--- config.mk ---
export PLATFORM = ihp-sg13g2
export DESIGN_NAME = ip1_test_ctrl
export DESIGN_NICKNAME = d
export VERILOG_FILES = /design/src/rtl/ip1_test_pkg.sv /design/src/rtl/ip1_cfg_clk_gen.sv /design/src/rtl/ip1_test_ctrl.sv
export SDC_FILE = /design/constraint.sdc
export NUM_CORES = 1
export LEC_CHECK = 0
export ABC_AREA = 1
export BUFFER_PORTS_ARGS = -buffer_cell sg13g2_buf_2
export CAP_MARGIN = 20
export CORE_MARGIN = 24
export CORE_UTILIZATION = 61
export DETAILED_ROUTE_END_ITERATION = 10
export GPL_TIMING_DRIVEN = 1
export PLACE_DENSITY = 0.95
export SETUP_SLACK_MARGIN = 0.4
export SLEW_MARGIN = 15
export SYNTH_ARGS = -nofsm -noshare
export SYNTH_HDL_FRONTEND = slang
export SYNTH_HIERARCHICAL = 1
export SYNTH_SLANG_ARGS = --single-unit
--- constraint.sdc ---
create_clock -name clk -period 7.8 [get_ports clk]
set_input_delay 1.56 -clock clk [delete_from_list [all_inputs] [get_ports clk]]
set_output_delay 1.56 -clock clk [all_outputs]
set_load 0.02 [all_outputs]
--- src/rtl/ip1_test_pkg.sv ---
// Shared types and constants for the ip1 test sequencer and the test state machines.
package ip1_test_pkg;

  typedef enum logic [2:0] {
    ST_IDLE  = 3'd0,
    ST_ARM   = 3'd1,
    ST_START = 3'd2,
    ST_RUN   = 3'd3,
    ST_DONE  = 3'd4,
    ST_ABORT = 3'd5
  } ctrl_state_e;

  // Pin bus field positions, MSB first: {config_clk,reset_not,config_in,config_load,vin_test_trig_out,scan_in,scan_load}
  localparam int unsigned PIN_W             = 7;
  localparam int unsigned PIN_CONFIG_CLK    = 6;
  localparam int unsigned PIN_RESET_NOT     = 5;
  localparam int unsigned PIN_CONFIG_IN     = 4;
  localparam int unsigned PIN_CONFIG_LOAD   = 3;
  localparam int unsigned PIN_VIN_TRIG_OUT  = 2;
  localparam int unsigned PIN_SCAN_IN       = 1;
  localparam int unsigned PIN_SCAN_LOAD     = 0;

  localparam logic [PIN_W-1:0] PIN_RESET_DEFAULT = 7'b0100100;

  localparam int unsigned SHIFT_CNT_W = 13;

  typedef enum logic {
    SHIFT_REG   = 1'b0,
    LOAD_CONFIG = 1'b1
  } shift_mode_e;

endpackage

--- src/rtl/ip1_cfg_clk_gen.sv ---
// Free-running divided config clock: counter wraps at max(period,2)-1, clock high for the first half.
module ip1_cfg_clk_gen #(
  parameter int unsigned W = 7
) (
  input  logic         clk,
  input  logic         reset,
  input  logic [W-1:0] period,
  output logic [W-1:0] counter,
  output logic         cfg_clk
);

  logic [W-1:0] counter_d, counter_q;
  logic [W-1:0] eff_period;
  logic         cfg_clk_d, cfg_clk_q;

  // A period change lands at the next wrap; a counter already past the new end wraps at once.
  always_comb begin
    eff_period = (period < W'(2)) ? W'(2) : period;
    counter_d  = (counter_q >= eff_period - W'(1)) ? '0 : counter_q + W'(1);
    cfg_clk_d  = (counter_d < (eff_period >> 1));
  end

  always_ff @(posedge clk) begin
    if (reset) begin
      counter_q <= '0;
      cfg_clk_q <= 1'b0;
    end else begin
      counter_q <= counter_d;
      cfg_clk_q <= cfg_clk_d;
    end
  end

  assign counter = counter_q;
  assign cfg_clk = cfg_clk_q;

endmodule

--- src/rtl/ip1_test_ctrl.sv ---
// Arbitrates the shared ASIC config pins and shift register between the ip1 test state machines.
module ip1_test_ctrl
  import ip1_test_pkg::*;
#(
  parameter int unsigned N_TESTS = 4,
  parameter int unsigned TMO_W   = 32
) (
  input  logic                   clk,
  input  logic                   reset,
  input  logic                   cfg_start,
  input  logic                   cfg_abort,
  input  logic [3:0]             cfg_test_sel,
  input  logic [6:0]             cfg_fc_period,
  input  logic [26:0]            cfg_sc_period,
  input  logic [TMO_W-1:0]       cfg_timeout,
  output logic [6:0]             clk_counter_fc,
  output logic [26:0]            clk_counter_sc,
  output logic                   fast_config_clk,
  output logic                   slow_config_clk,
  output logic [N_TESTS-1:0]     test_enable,
  output logic [N_TESTS-1:0]     test_start_re,
  input  logic [7*N_TESTS-1:0]   test_pins,
  input  logic [2*N_TESTS-1:0]   test_shift_ctl,
  input  logic [N_TESTS-1:0]     test_done,
  output logic                   shift_reg_load,
  output logic                   shift_reg_shift,
  output logic [12:0]            shift_cnt,
  output logic [6:0]             asic_pins,
  output logic [2:0]             ctrl_state,
  output logic                   status_busy,
  output logic                   status_done,
  output logic                   status_timeout,
  output logic                   status_aborted,
  output logic                   status_sel_err
);

  ip1_cfg_clk_gen #(.W(7)) u_fc_gen (
    .clk(clk), .reset(reset), .period(cfg_fc_period),
    .counter(clk_counter_fc), .cfg_clk(fast_config_clk)
  );

  ip1_cfg_clk_gen #(.W(27)) u_sc_gen (
    .clk(clk), .reset(reset), .period(cfg_sc_period),
    .counter(clk_counter_sc), .cfg_clk(slow_config_clk)
  );

  ctrl_state_e            state_d, state_q;
  logic [3:0]             sel_d, sel_q;
  logic [TMO_W-1:0]       tmo_d, tmo_q;
  logic                   start_prev_d, start_prev_q;
  logic                   abort_prev_d, abort_prev_q;
  logic [N_TESTS-1:0]     done_prev_d, done_prev_q;
  logic                   done_d, done_q, timeout_d, timeout_q;
  logic                   aborted_d, aborted_q, sel_err_d, sel_err_q;
  logic [SHIFT_CNT_W-1:0] shift_cnt_d, shift_cnt_q;
  logic [PIN_W-1:0]       asic_pins_d, asic_pins_q;

  logic                   start_re, abort_re, done_re, sel_valid, active;
  logic [N_TESTS-1:0]     sel_onehot;
  logic [PIN_W-1:0]       pins_sel;
  logic                   load_sel, shift_sel, done_sel, done_prev_sel;

  always_comb begin
    sel_onehot    = '0;
    pins_sel      = '0;
    load_sel      = 1'b0;
    shift_sel     = 1'b0;
    done_sel      = 1'b0;
    done_prev_sel = 1'b0;
    for (int unsigned k = 0; k < N_TESTS; k++) begin
      if (sel_q == 4'(k + 1)) begin
        sel_onehot[k] = 1'b1;
        pins_sel      = test_pins[7*k +: 7];
        load_sel      = test_shift_ctl[2*k+1];
        shift_sel     = test_shift_ctl[2*k];
        done_sel      = test_done[k];
        done_prev_sel = done_prev_q[k];
      end
    end
  end

  assign start_re  = cfg_start & ~start_prev_q;
  assign abort_re  = cfg_abort & ~abort_prev_q;
  assign done_re   = done_sel & ~done_prev_sel;
  assign sel_valid = (cfg_test_sel != 4'd0) && (32'(cfg_test_sel) <= N_TESTS);
  assign active    = (state_q == ST_ARM) || (state_q == ST_START) || (state_q == ST_RUN);

  // Enables and strobes are gated by reset so they drop in the cycle reset is sampled.
  assign test_enable     = (active && !reset) ? sel_onehot : '0;
  assign test_start_re   = ((state_q == ST_START) && !reset) ? sel_onehot : '0;
  assign shift_reg_load  = active & ~reset & load_sel;
  assign shift_reg_shift = active & ~reset & shift_sel;

  always_comb begin
    state_d      = state_q;
    sel_d        = sel_q;
    tmo_d        = tmo_q;
    done_d       = done_q;
    timeout_d    = timeout_q;
    aborted_d    = aborted_q;
    sel_err_d    = sel_err_q;
    start_prev_d = cfg_start;
    abort_prev_d = cfg_abort;
    done_prev_d  = test_done;

    case (state_q)
      ST_IDLE: begin
        if (start_re) begin
          if (sel_valid) begin
            sel_d     = cfg_test_sel;
            done_d    = 1'b0;
            timeout_d = 1'b0;
            aborted_d = 1'b0;
            sel_err_d = 1'b0;
            state_d   = ST_ARM;
          end else begin
            sel_err_d = 1'b1;
          end
        end
      end
      ST_ARM: begin
        tmo_d   = '0;
        state_d = ST_START;
      end
      ST_START: begin
        tmo_d   = tmo_q + TMO_W'(1);
        state_d = ST_RUN;
      end
      ST_RUN: begin
        tmo_d = tmo_q + TMO_W'(1);
        if (!abort_re) begin
          if (done_re) begin
            state_d = ST_DONE;
          end else if ((cfg_timeout != '0) && (tmo_q == cfg_timeout)) begin
            timeout_d = 1'b1;
            state_d   = ST_ABORT;
          end
        end
      end
      ST_DONE: begin
        done_d  = 1'b1;
        state_d = ST_IDLE;
      end
      default: state_d = ST_IDLE;
    endcase

    if (active && abort_re) begin
      aborted_d = 1'b1;
      state_d   = ST_ABORT;
    end
  end

  always_comb begin
    shift_cnt_d = shift_cnt_q;
    if (shift_reg_load) begin
      shift_cnt_d = '0;
    end else if (shift_reg_shift && (shift_cnt_q != '1)) begin
      shift_cnt_d = shift_cnt_q + SHIFT_CNT_W'(1);
    end
    asic_pins_d = active ? pins_sel : PIN_RESET_DEFAULT;
  end

  always_ff @(posedge clk) begin
    if (reset) begin
      state_q      <= ST_IDLE;
      sel_q        <= '0;
      tmo_q        <= '0;
      start_prev_q <= 1'b0;
      abort_prev_q <= 1'b0;
      done_prev_q  <= '0;
      done_q       <= 1'b0;
      timeout_q    <= 1'b0;
      aborted_q    <= 1'b0;
      sel_err_q    <= 1'b0;
      shift_cnt_q  <= '0;
      asic_pins_q  <= PIN_RESET_DEFAULT;
    end else begin
      state_q      <= state_d;
      sel_q        <= sel_d;
      tmo_q        <= tmo_d;
      start_prev_q <= start_prev_d;
      abort_prev_q <= abort_prev_d;
      done_prev_q  <= done_prev_d;
      done_q       <= done_d;
      timeout_q    <= timeout_d;
      aborted_q    <= aborted_d;
      sel_err_q    <= sel_err_d;
      shift_cnt_q  <= shift_cnt_d;
      asic_pins_q  <= asic_pins_d;
    end
  end

  assign shift_cnt      = shift_cnt_q;
  assign asic_pins      = asic_pins_q;
  assign ctrl_state     = state_q;
  assign status_busy    = (state_q != ST_IDLE);
  assign status_done    = done_q;
  assign status_timeout = timeout_q;
  assign status_aborted = aborted_q;
  assign status_sel_err = sel_err_q;

endmodule

# Word level (Yosys, flattened, before mapping)
# Index checks and enable logic that the tools add are counted.
dict set report word_totals {
  output_inout_bits 74
  word_cells 139
  input_bits 114
  regBits 105
}
dict set report classes {
  mux 48
  reduce_logical 30
  eq_ne 20
  n_lt_le_gt_ge 7
  add_sub_neg 6
  bitwise 11
}
# cell n
set op_table {}
lappend op_table {{32-bit case mux with 2 select lines} 1}
lappend op_table {{27-bit 2-to-1 mux} 2}
lappend op_table {{7-bit 2-to-1 mux} 6}
lappend op_table {{32-bit by 1-bit adder with 32-bit output (second input constant)} 1}
lappend op_table {{32-bit == test} 1}
lappend op_table {{32-bit nonzero test} 1}
lappend op_table {{1-bit 2-to-1 mux} 28}
lappend op_table {{27-bit by 1-bit adder with 27-bit output (second input constant)} 1}
lappend op_table {{27-bit >= comparator} 1}
lappend op_table {{27-bit by 2-bit < comparator with 1-bit output (second input constant)} 1}
lappend op_table {{27-bit by 26-bit < comparator with 1-bit output} 1}
lappend op_table {{27-bit by 1-bit subtractor with 27-bit output (second input constant)} 1}
lappend op_table {{3-bit 2-to-1 mux} 6}
lappend op_table {{13-bit by 1-bit adder with 13-bit output (second input constant)} 1}
lappend op_table {{13-bit != test (second input constant)} 1}
lappend op_table {{3-bit case mux with 4 select lines} 1}
lappend op_table {{2-bit nonzero test} 6}
lappend op_table {{3-bit AND reduction} 3}
lappend op_table {{4-bit by 2-bit == test with 1-bit output (second input constant)} 2}
lappend op_table {{4-bit 2-to-1 mux} 2}
lappend op_table {{2-bit != test (second input constant)} 4}
lappend op_table {{4-bit AND reduction} 2}
lappend op_table {{2-bit OR reduction} 4}
lappend op_table {{7-bit by 1-bit adder with 7-bit output (second input constant)} 1}
lappend op_table {{other kinds (25)} 44}

# Longest topological paths before layout
# Gate-level depths: netlist (run 1).
dict set report logic_depth {
  word_depth 11
  mapped_depth 42
  depth_no_buf 41
}

# By module
# Netlist (run 1), hierarchy kept.
# module cells_per_inst area_each_um2 seq_area_each_um2 instances
set modules_own_cells {}
lappend modules_own_cells {ip1_test_ctrl 500 7088.4 3380.2 1}
lappend modules_own_cells {{ip1_cfg_clk_gen (u_sc_gen)} 498 5254.3 1371.7 1}
lappend modules_own_cells {{ip1_cfg_clk_gen (u_fc_gen)} 114 1257.3 391.9 1}

# Worst setup path before layout (run 1)
# No wires, ideal clock.
dict set report synth_timing {
  path_type {input to register}
  from {input port cfg_sc_period[9]}
  to {register u_sc_gen.cfg_clk_q (netlist: u_sc_gen/cfg_clk)}
  path_stages 33
  path_slack_ns 3.773
  t_required_ns 7.678
  setup_ns 0.122
  t_arrival_ns 3.905
  path_cell_list {buf_4 -> nor2_1 -> nand2_1 -> nor2_1 -> nand2_1 -> nor2_1 -> nor2_1 -> nand2_1 -> nor2_2 -> nand2_2 -> nor2_1 -> inv_1 -> nor2_2 -> inv_1 -> nor2_2 -> inv_2 -> nor3_1 -> o21ai_1 -> nor2_1 -> inv_1 -> nand4_1 -> nor2_1 -> nor2b_2 -> nand2_2 -> buf_4 -> nor3_1 -> nor2_1 -> nor4_1 -> nand2_1 -> nor2_1 -> nand2_1 -> nand2_1 -> a21oi_1}
}
dict set report synth_between {
  elab_chain_len 6
}
# element line
set synth_lines {}
lappend synth_lines {{from (decl)} ip1_test_ctrl.sv:14} ;# input logic [26:0] cfg_sc_period,
lappend synth_lines {{27-bit by 2-bit < comparator with 1-bit output} ip1_cfg_clk_gen.sv:18} ;# eff_period = (period < W'(2)) ? W'(2) : period;
lappend synth_lines {{27-bit 2-to-1 mux *} ip1_cfg_clk_gen.sv:18}
lappend synth_lines {{27-bit by 1-bit subtractor with 27-bit output} ip1_cfg_clk_gen.sv:19} ;# counter_d = (counter_q >= eff_period - W'(1)) ? '0 : counter_q + W'(1);
lappend synth_lines {{27-bit >= comparator} ip1_cfg_clk_gen.sv:19}
lappend synth_lines {{27-bit 2-to-1 mux} ip1_cfg_clk_gen.sv:19}
lappend synth_lines {{27-bit by 26-bit < comparator with 1-bit output *} ip1_cfg_clk_gen.sv:20} ;# cfg_clk_d = (counter_d < (eff_period >> 1));
lappend synth_lines {{to (signal assigned)} ip1_cfg_clk_gen.sv:29} ;# cfg_clk_q <= cfg_clk_d;
lappend synth_lines {{to (decl)} ip1_cfg_clk_gen.sv:14} ;# logic cfg_clk_d, cfg_clk_q;
# Mark *: on every way between the ends. The rest lies on a longest branch, timed or not.
# A chain may end at the register's enable or synchronous reset.

# Worst setup path in the final report (run 1)
dict set report layout_timing {
  from {input port cfg_sc_period[12]}
  to {register u_sc_gen.cfg_clk_q (netlist: u_sc_gen/cfg_clk)}
}
# Same word-level chain as after synthesis.

==> results of run 1 <==
-- power groups by stage --
stage / combinational (W) / sequential, W / clock (W)
floorplan: 0.000111 / 0.000781 / 0
global placement: 0.000191 / 0.000774 / 0
detailed placement: 0.000195 / 0.000774 / 0
CTS: 0.000197 / 0.000768 / 0.000471
global route: 0.000222 / 0.000770 / 0.000491
finish: 0.000200 / 0.000768 / 0.000464
-- cell usage in the layout, fill, tap and decap left out --
cell type | Yosys | final
buf_2 | 1 | 187
nor2_1 | 184 | 184
nand2_1 | 180 | 180
inv_1 | 155 | 162
dfrbpq_1 | 105 | 105
tiehi | 3 | 105
nor3_1 | 71 | 71
a21oi_1 | 52 | 52
nand3_1 | 46 | 46
o21ai_1 | 40 | 40
nor2b_1 | 31 | 31
nand2_2 | 24 | 24
xor2_1 | 24 | 24
nor2_2 | 23 | 23
nor4_1 | 21 | 21
nand4_1 | 20 | 20
xnor2_1 | 20 | 20
buf_1 | 13 | 20
and2_1 | 18 | 18
a22oi_1 | 17 | 17
buf_16 | 0 | 16
inv_2 | 12 | 12
nand2b_1 | 12 | 12
or2_1 | 8 | 8
nand3b_1 | 8 | 8
a221oi_1 | 6 | 6
nor3_2 | 5 | 5
nor2b_2 | 4 | 4
and3_1 | 2 | 2
a21oi_2 | 2 | 2
nand2b_2 | 1 | 1
buf_8 | 1 | 1
a21o_1 | 1 | 1
-- flip-flops by register name, indices dropped and copies added (netlist names), 3 cells and up --
| signal | flops |
|---|---|
| done_prev_q | 4 |
| tmo_q | 32 |
| u_fc_gen/counter | 7 |
| asic_pins | 7 |
| ctrl_state | 3 |
| u_sc_gen/counter | 27 |
| shift_cnt | 13 |
| sel_q | 4 |
-- stage by stage --
stage          setup WS [ns]  hold WS [ns]  utilization
6_report                2.94         0.305        0.784
5_1_grt                 2.56         0.322        0.784
4_1_cts                 2.99         0.300        0.784
3_5_place_dp            2.74         0.291        0.747
3_3_place_gp            2.89         0.285        0.747
2_1_floorplan           3.77         0.279            -
-- critical path: cells and delay by family --
kind	cells	cell delay [ns]
xor+xnor	2	0.32
simple gates	26	2.48
buf+inv	5	0.57
compound gates	2	0.09
-- cells by family (layout without fill, tap and decap cells) --
group	Yosys count	after routing	synth area share
DFF	105	105	0.378
buffers and inverters	184	398	0.0799
other	3	105	0.00160
AOI/OAI and AO/OA	118	118	0.0844
xor gates and xnor gates	44	44	0.0470
and+or+nand+nor	658	658	0.409
-- worst paths after layout --
| path | startpoint | slack (ns) | to |
|---|---|---|---|
| worst max-delay path | cfg_sc_period[12] | 2.94 | u_sc_gen/cfg_clk |
| worst min-delay path | status_sel_err | 0.31 | status_sel_err |
| worst max register to register | u_sc_gen/counter[1] | 4.52 | u_sc_gen/cfg_clk |
| worst min register to register | status_sel_err | 0.31 | status_sel_err |
-- routing by layer --
| layer | vias to the layer above | global-route usage | routed length (um) |
|---|---|---|---|
| Metal1 | 4170 | - | - |
| Metal2 | 3594 | 0.294 | 16900 |
| Metal3 | 365 | 0.159 | 13100 |
| Metal4 | 0 | 0.00261 | 2020 |
| Metal5 | - | 0 | 0 |
-- area by class of cell --
class	instances	area, sq um
inverters	167	931
tie cells	105	762
flip-flops and latches	105	5140
clock buffers	17	749
multi-input cells	820	7350
fillers	945	4630
clock inverters	7	38.1
repair buffers	207	1840
==> flow_metrics.env, run 1 <==
export IMPL_status="finished, violations left"
export IMPL_violations="fanout limit"
export IMPL_initial_core_util=0.634
export IMPL_cts_tree="built"
export IMPL_hold_viol_final=0
export IMPL_seqPwrFrac=0.536
export IMPL_p_int_w=0.00114
export IMPL_tightestPinTransition_ns=0.441
export IMPL_cts_setup_buffers=0
export IMPL_drc_errors=0
export IMPL_p_sw_frac=0.205
export IMPL_clkTransAtPathRegs_ns=0.03
export IMPL_cp_start_kind="input pin"
export IMPL_fmax_mhz=206
export IMPL_worstRegToRegCells=40
export IMPL_cts_buffers=17
export IMPL_ctsHoldBuffers=0
export IMPL_taps=0
export IMPL_hpwl_um=26700
export IMPL_die_h_um=197
export IMPL_wirelength_um=32000
export IMPL_clkPwrFrac=0.324
export IMPL_ys_ff_latch=105
export IMPL_grt_pass1_wl_um=50600
export IMPL_fin_skew_ns=0.00466
export IMPL_netlist_top_cells_count="nor2_1 (184), nand2_1 (180), inv_1 (155)"
export IMPL_worstPathRequired_ns=7.98
export IMPL_cts_root_buf="buf_8"
export IMPL_grt_max_degree=17
export IMPL_syn_inst=1112
export IMPL_avgSynthCellArea_sq_um=12.2
export IMPL_ys_seq_area_frac=0.378
export IMPL_drv_slew=0
export IMPL_drtIter0Drc=616
export IMPL_io_pins=188
export IMPL_synthesis_area_sq_um=13600
export IMPL_synthFlopType="dfrbpq_1"
export IMPL_hold_path_class="reg2reg"
export IMPL_antenna_cells=0
export IMPL_post_drt_wl_per_cell_um=22.4
export IMPL_first_global_vias=7821
export IMPL_synth_top_area_frac=0.378
export IMPL_area_growth_pct=23.6
export IMPL_cts_max_level=4
export IMPL_ir_drop_uv=4450
export IMPL_die_x_um=197
export IMPL_cap_violations=0
export IMPL_setup_tns_ns=0
export IMPL_cpMostUsedCell="nand2_1"
export IMPL_rsz0062_at_grt="no"
export IMPL_synth_area_leaders="dfrbpq_1 (38%), nor2_1 (9.8%), nand2_1 (9.6%)"
export IMPL_ant_nets=0
export IMPL_p_leak_nw=390
export IMPL_synth_top_area_cell="dfrbpq_1"
export IMPL_total_power_w=0.00143
export IMPL_vias_per_cell=5.69
export IMPL_antenna_found_initial=0
export IMPL_fin_area_sq_um=16800
export IMPL_dpl_cell_count=1404
export IMPL_critPathKind="in2reg"
export IMPL_vias=8129
export IMPL_power_switching_w=0.000294
export IMPL_clockBufferDepth=2
export IMPL_yosysMostFrequentCell="nor2_1"
export IMPL_yosys_warnings=5
export IMPL_drive_gt1_frac=0.193
export IMPL_dr_pass1_iters=5
export IMPL_fin_crit_sh=0.624
export IMPL_ys_types=33
export IMPL_worstPathMaxFanout=8
export IMPL_cpPeakStageDelay_ns=0.23
export IMPL_finalCriticalPeriod_ns=4.86
export IMPL_hold_depth=2
export IMPL_routabilityCongestion=0.578
export IMPL_p_comb_frac=0.139
export IMPL_p_per_area_nw_per_um2=85.2
export IMPL_fin_cells=1428
export IMPL_core_area_sq_um=21400
export IMPL_relSlewSlack=0.824
export IMPL_cts_resized=0
export IMPL_postPlaceCellArea_sq_um=16000
export IMPL_clk_latency_ns=0.30
export IMPL_finalSetupViolCount=0
export IMPL_overflow=0
export IMPL_fp_dieArea_sq_um=38900
export IMPL_critPathArrivalTime_ns=5.04
export IMPL_grt_use_total=0.110
export IMPL_clkSinkCount=105
export IMPL_drv_fanout=1
export IMPL_portBuffers=187
export IMPL_critPathCaptureType="register"
export IMPL_rows=38
export IMPL_fin_nets=1537
export IMPL_slowest_stage="nand3_1"
(Power assumes the default switching activity.)
==> inputs of run 2 (changes only) <==
CORE_UTILIZATION = 56   (was 61)
PLACE_DENSITY = 0.89   (was 0.95)
clock period = 4.7 ns   (was 7.8 ns; I/O delays follow)
==> flow_metrics.env, run 2 (synthesis gave the netlist of run 1 again) <==
export IMPL_status="finished, violations left"
export IMPL_violations="fanout limit"
export IMPL_cpMostUsedCell="nand2_1"
export IMPL_die_h_um=204
export IMPL_drv_fanout=1
export IMPL_post_drt_wl_per_cell_um=22.7
export IMPL_metal2Wirelength_um=17500
export IMPL_slowest_stage="nand3_1"
export IMPL_vias_per_cell=5.60
export IMPL_fin_ws_ns=0.691
export IMPL_clk_latency_ns=0.30
export IMPL_multi_input_area_sq_um=7350
export IMPL_critPathArrivalTime_ns=4.19
export IMPL_grt_max_degree=17
export IMPL_clkSinkCount=105
export IMPL_drtIter0Drc=468
export IMPL_vias=8008
export IMPL_antenna_cells=0
export IMPL_ir_drop_uv=5570
export IMPL_finalCriticalPeriod_ns=4.01
export IMPL_cts_tree="built"
export IMPL_area_growth_pct=23.8
export IMPL_clkTransAtPathRegs_ns=0.03
export IMPL_r2r_start="u_sc_gen/counter[1]"
export IMPL_cts_root_buf="buf_8"
export IMPL_setup_tns_ns=0
export IMPL_p_leak_nw=498
export IMPL_worstReg2RegEnd="u_sc_gen/cfg_clk"
export IMPL_core_area_sq_um=23500
export IMPL_fmax_mhz=249
export IMPL_wirelength_um=32400
export IMPL_worstPathRequired_ns=4.88
export IMPL_cts_buffers=17
export IMPL_metal3_length_um=13300
export IMPL_hold_viol_final=0
export IMPL_rows=40
export IMPL_cpPeakStageDelay_ns=0.21
export IMPL_fill_cells=1204
export IMPL_cts_max_level=4
export IMPL_worstRegToRegCells=40
export IMPL_dr_pass1_iters=4
export IMPL_ctsHoldBuffers=0
export IMPL_worstPathMaxFanout=8
export IMPL_fin_util=0.716
export IMPL_cp_start_kind="input pin"
export IMPL_critPathKind="in2reg"
export IMPL_fin_nets=1540
export IMPL_rsz0062_at_grt="no"
export IMPL_hold_depth=2
export IMPL_ant_nets=0
export IMPL_tightestPinTransition_ns=0.422
export IMPL_ff_latch_area_sq_um=5140
export IMPL_taps=0
export IMPL_first_global_vias=7809
export IMPL_fp_dieArea_sq_um=41600
export IMPL_finalSetupViolCount=0
export IMPL_hp_start="status_sel_err"
export IMPL_fin_crit_sh=0.853
export IMPL_wl_metal4_um=1600
export IMPL_io_pins=188
export IMPL_routabilityCongestion=0.582
export IMPL_fin_skew_ns=0.00573
export IMPL_cap_violations=0
export IMPL_post_place_ws_ns=0.345
export IMPL_clockBufferDepth=2
export IMPL_drv_slew=0
export IMPL_mostFrequentLayoutCell="buf_2"
export IMPL_r2r_slack_ns=1.36
export IMPL_initial_core_util=0.578
export IMPL_drive_gt1_frac=0.193
export IMPL_hold_path_class="reg2reg"
export IMPL_portBuffers=187
export IMPL_largest_register="tmo_q"
export IMPL_mostFrequentLayoutCells="buf_2 (187), nor2_1 (184), nand2_1 (180)"
export IMPL_critPathCaptureType="register"
export IMPL_overflow=0
export IMPL_p_per_area_nw_per_um2=141
export IMPL_largest_register_ffs=32
export IMPL_antenna_found_initial=0
export IMPL_relSlewSlack=0.832
export IMPL_grt_use_total=0.103
export IMPL_hold_path_end="status_sel_err"
export IMPL_drc_errors=0
export IMPL_hpwl_um=27200
export IMPL_grt_pass1_wl_um=50300
export IMPL_die_x_um=204
==> run 2: cell count changes in the layout (fill, tap and decap cells not counted), sizes merged <==
cell  change
buf       +3
==> run 2: report_power, final <==
group	internal [W]	switching (W)
clock network	0.000514	0.000265
logic	0.000117	0.000213
registers	0.00126	0.0000173
==> run 2: worst max path at each step <==
stage                                 start          endpoint  cells after the start  slack, ns
after floorplan            cfg_sc_period[9]  u_sc_gen/cfg_clk                     33       1.29
after global placement    cfg_sc_period[12]  u_sc_gen/cfg_clk                     34       0.46
after global routing      cfg_sc_period[12]  u_sc_gen/cfg_clk                     36       0.38
final                     cfg_sc_period[19]  u_sc_gen/cfg_clk                     35       0.69
after CTS                 cfg_sc_period[12]  u_sc_gen/cfg_clk                     34       0.64
after detailed placement  cfg_sc_period[12]  u_sc_gen/cfg_clk                     34       0.34
==> run 2: layout make-up <==
cell class	instances	area share
multi-input cells	820	0.436
flip-flops and latches	105	0.305
repair buffers	210	0.111
inverters	167	0.0553
tie cells	105	0.0452
clock buffers	17	0.0445
clock inverters	7	0.00226
==> run 2: what timing repair did <==
item / 4_1_cts / 5_1_grt
gates resized for setup: 0 / 0
setup buffers: 0 / 3
endpoints found under the hold margin: 0 / 0
endpoints found under the setup margin: 0 / 1
==> run 2: worst max-delay path, delay by kind of cell <==
family	cells	cell delay [ns]
buf+inv	4	0.50
compound gates	2	0.10
xor+xnor	2	0.29
simple gates	27	2.35
==> run 2: routing by layer <==
metal / up-vias / part of all wire / track usage
Metal5: - / 0.00071 / 0
Metal4: 2 / 0.049 / 0.00359
Metal3: 299 / 0.41 / 0.153
Metal2: 3523 / 0.54 / 0.267
Metal1: 4184 / - / -
==> run 2: stage by stage <==
step / power, W / cell area [sq um] / hold slack, ns / cells
after detailed placement: 0.00161 / 16000 / 0.287 / 1404
after global routing: 0.00247 / 16800 / 0.321 / 1431
after global placement: 0.00160 / 16000 / 0.282 / 1404
final: 0.00238 / 16800 / 0.303 / 1431
after CTS: 0.00239 / 16800 / 0.296 / 1428
after floorplan: 0.00148 / 14300 / 0.279 / 1214
==> inputs of run 3 (changes only) <==
ABC_AREA = default   (was 1)
CORE_UTILIZATION = 59   (was 56)
PLACE_DENSITY = 0.9   (was 0.89)
TNS_END_PERCENT = 50   (was default)
==> flow_metrics.env, run 3 <==
export IMPL_fmax_mhz=265
export IMPL_vias=10437
export IMPL_grt_use_total=0.111
export IMPL_routabilityCongestion=0.576
export IMPL_die_x_um=220
export IMPL_antenna_cells=0
export IMPL_hold_depth=2
export IMPL_finalCriticalPeriod_ns=3.77
export IMPL_cts_tree="built"
export IMPL_hold_viol_final=0
export IMPL_worstRegToRegCells=14
export IMPL_yosys_warnings=5
export IMPL_setup_tns_ns=0
export IMPL_critPathCaptureType="register"
export IMPL_vias_per_cell=6.51
export IMPL_yosysMostFrequentCell="nor2_1"
export IMPL_clk_latency_ns=0.30
export IMPL_wirelength_um=41000
export IMPL_ys_seq_area_frac=0.296
export IMPL_rsz0062_at_grt="no"
export IMPL_drv_fanout=1
export IMPL_drc_errors=0
export IMPL_grt_pass1_wl_um=64100
export IMPL_drive_gt1_frac=0.145
export IMPL_cts_root_buf="buf_8"
export IMPL_drtIter0Drc=969
export IMPL_synth_area_leaders="dfrbpq_1 (30%), nor2_1 (6.5%), xor2_1 (6.0%)"
export IMPL_cts_max_level=4
export IMPL_r2r_start="u_sc_gen/counter[1]"
export IMPL_first_global_vias=10006
export IMPL_overflow=0
export IMPL_io_pins=188
export IMPL_worstPathRequired_ns=4.86
export IMPL_p_per_area_nw_per_um2=118
export IMPL_fin_crit_sh=0.802
export IMPL_clkTransAtPathRegs_ns=0.03
export IMPL_syn_inst=1324
export IMPL_portBuffers=187
export IMPL_mostFrequentLayoutCells="buf_2 (187), nor2_1 (156), dfrbpq_1 (105), tiehi (105), o21ai_1 (101)"
export IMPL_cap_violations=0
export IMPL_hpwl_um=33200
export IMPL_avgSynthCellArea_sq_um=13.1
export IMPL_ir_drop_uv=4840
export IMPL_fin_nets=1711
export IMPL_ys_types=41
export IMPL_worstPathMaxFanout=8
export IMPL_clockBufferDepth=2
export IMPL_antenna_found_initial=0
export IMPL_cts_buffers=17
export IMPL_fp_dieArea_sq_um=48200
export IMPL_largest_register="tmo_q"
export IMPL_ctsHoldBuffers=0
export IMPL_cp_start_kind="input pin"
export IMPL_r2r_slack_ns=1.89
export IMPL_largest_register_ffs=32
export IMPL_violations="fanout limit"
export IMPL_hold_path_class="reg2reg"
export IMPL_netlist_top_cells_count="nor2_1 (156), dfrbpq_1 (105), o21ai_1 (101)"
export IMPL_finalSetupViolCount=0
export IMPL_worstReg2RegEnd="u_sc_gen/cfg_clk"
export IMPL_taps=0
export IMPL_critPathKind="in2reg"
export IMPL_post_drt_wl_per_cell_um=25.6
export IMPL_p_leak_nw=622
export IMPL_synth_top_area_frac=0.296
export IMPL_rows=44
export IMPL_clkSinkCount=105
export IMPL_initial_core_util=0.610
export IMPL_tightestPinTransition_ns=0.542
export IMPL_grt_max_degree=17
export IMPL_postPlaceCellArea_sq_um=19200
export IMPL_fin_area_sq_um=19900
export IMPL_die_h_um=220
export IMPL_synth_top_area_cell="dfrbpq_1"
export IMPL_critPathArrivalTime_ns=3.93
export IMPL_ant_nets=0
export IMPL_fin_skew_ns=0.00839
export IMPL_synthesis_area_sq_um=17400
export IMPL_core_area_sq_um=28500
export IMPL_hp_start="status_sel_err"
export IMPL_hold_path_end="status_sel_err"
export IMPL_cts_resized=0
export IMPL_relSlewSlack=0.784
export IMPL_synthFlopType="dfrbpq_1"
export IMPL_dr_pass1_iters=5
export IMPL_cts_setup_buffers=0
export IMPL_drv_slew=0
export IMPL_ys_ff_latch=105
export IMPL_mostFrequentLayoutCell="buf_2"
export IMPL_status="finished, violations left"
export IMPL_area_growth_pct=14.7
==> run 3: cell count changes after synthesis, sizes merged, moves of 25 or more <==
cell	delta
a21o	+25
a21oi	+40
buf	+94
inv	-107
nand2	-113
nor2	-48
nor4	+26
o21ai	+61
xor2	+48
==> run 3: worst max-delay path by stage <==
stage                          start               end  slack (ns)  depth (start not counted)
finish              cfg_sc_period[7]  u_sc_gen/cfg_clk        0.93                         18
global route        cfg_sc_period[7]  u_sc_gen/cfg_clk        0.67                         18
CTS                 cfg_sc_period[7]  u_sc_gen/cfg_clk        1.01                         18
detailed placement  cfg_sc_period[7]  u_sc_gen/cfg_clk        0.71                         18
global placement    cfg_sc_period[7]  u_sc_gen/cfg_clk        0.86                         18
floorplan           cfg_sc_period[8]  u_sc_gen/cfg_clk        1.45                         20
==> run 3: area by class of cell <==
class                      instances  area [sq um]
clock inverter                     7          38.1
sequential                       105          5140
timing repair buffer             263          2250
tie                              105           762
inverter                          60           327
clock buffer                      17           749
fill                            1484          8550
multi-input combinational       1045         10700
==> run 3: logic make-up (layout without fill, tap and decap cells) <==
family | after synthesis | in the layout | synth area share
xor+xnor | 115 | 115 | 0.0960
mux | 12 | 12 | 0.0126
buf+inv | 171 | 347 | 0.0886
flops | 105 | 105 | 0.296
simple gates | 639 | 639 | 0.343
other cells | 3 | 105 | 0.00125
compound gates | 279 | 279 | 0.163
==> run 3: worst max-delay path: stages <==
cell      delay, ns
buf_2          0.09
nor3_2         0.22
and4_1         0.30
and4_1         0.24
buf_1          0.21
buf_1          0.20
nor4_1         0.09
or3_1          0.17
o21ai_1        0.09
nand4_1        0.21
o21ai_1        0.14
o21ai_1        0.10
o21ai_1        0.30
a21oi_2        0.15
nor4_2         0.15
nand4_1        0.11
o21ai_1        0.13
a221oi_1       0.10
==> run 3: power by group <==
part | internal, W | switching, W
Sequential | 0.00124 | 0.0000166
Combinational | 0.000109 | 0.000189
Clock | 0.000514 | 0.000276
==> run 3: layer usage <==
metal   vias to the layer above  wire [um]  track usage
Metal5                        -         28            0
Metal2                     4740      21300        0.292
Metal4                       12       3070      0.00621
Metal1                     5135          -            -
Metal3                      550      16500        0.161
==> run 3: metrics by stage <==
step / hold WS (ns) / util / total power [W] / setup slack, ns / std cells
after floorplan: 0.295 / - / 0.00146 / 1.45 / 1426
after global placement: 0.275 / 0.672 / 0.00155 / 0.856 / 1578
after detailed placement: 0.278 / 0.672 / 0.00156 / 0.708 / 1578
after CTS: 0.300 / 0.700 / 0.00236 / 1.01 / 1602
after global routing: 0.317 / 0.700 / 0.00243 / 0.674 / 1602
final: 0.301 / 0.700 / 0.00235 / 0.931 / 1602
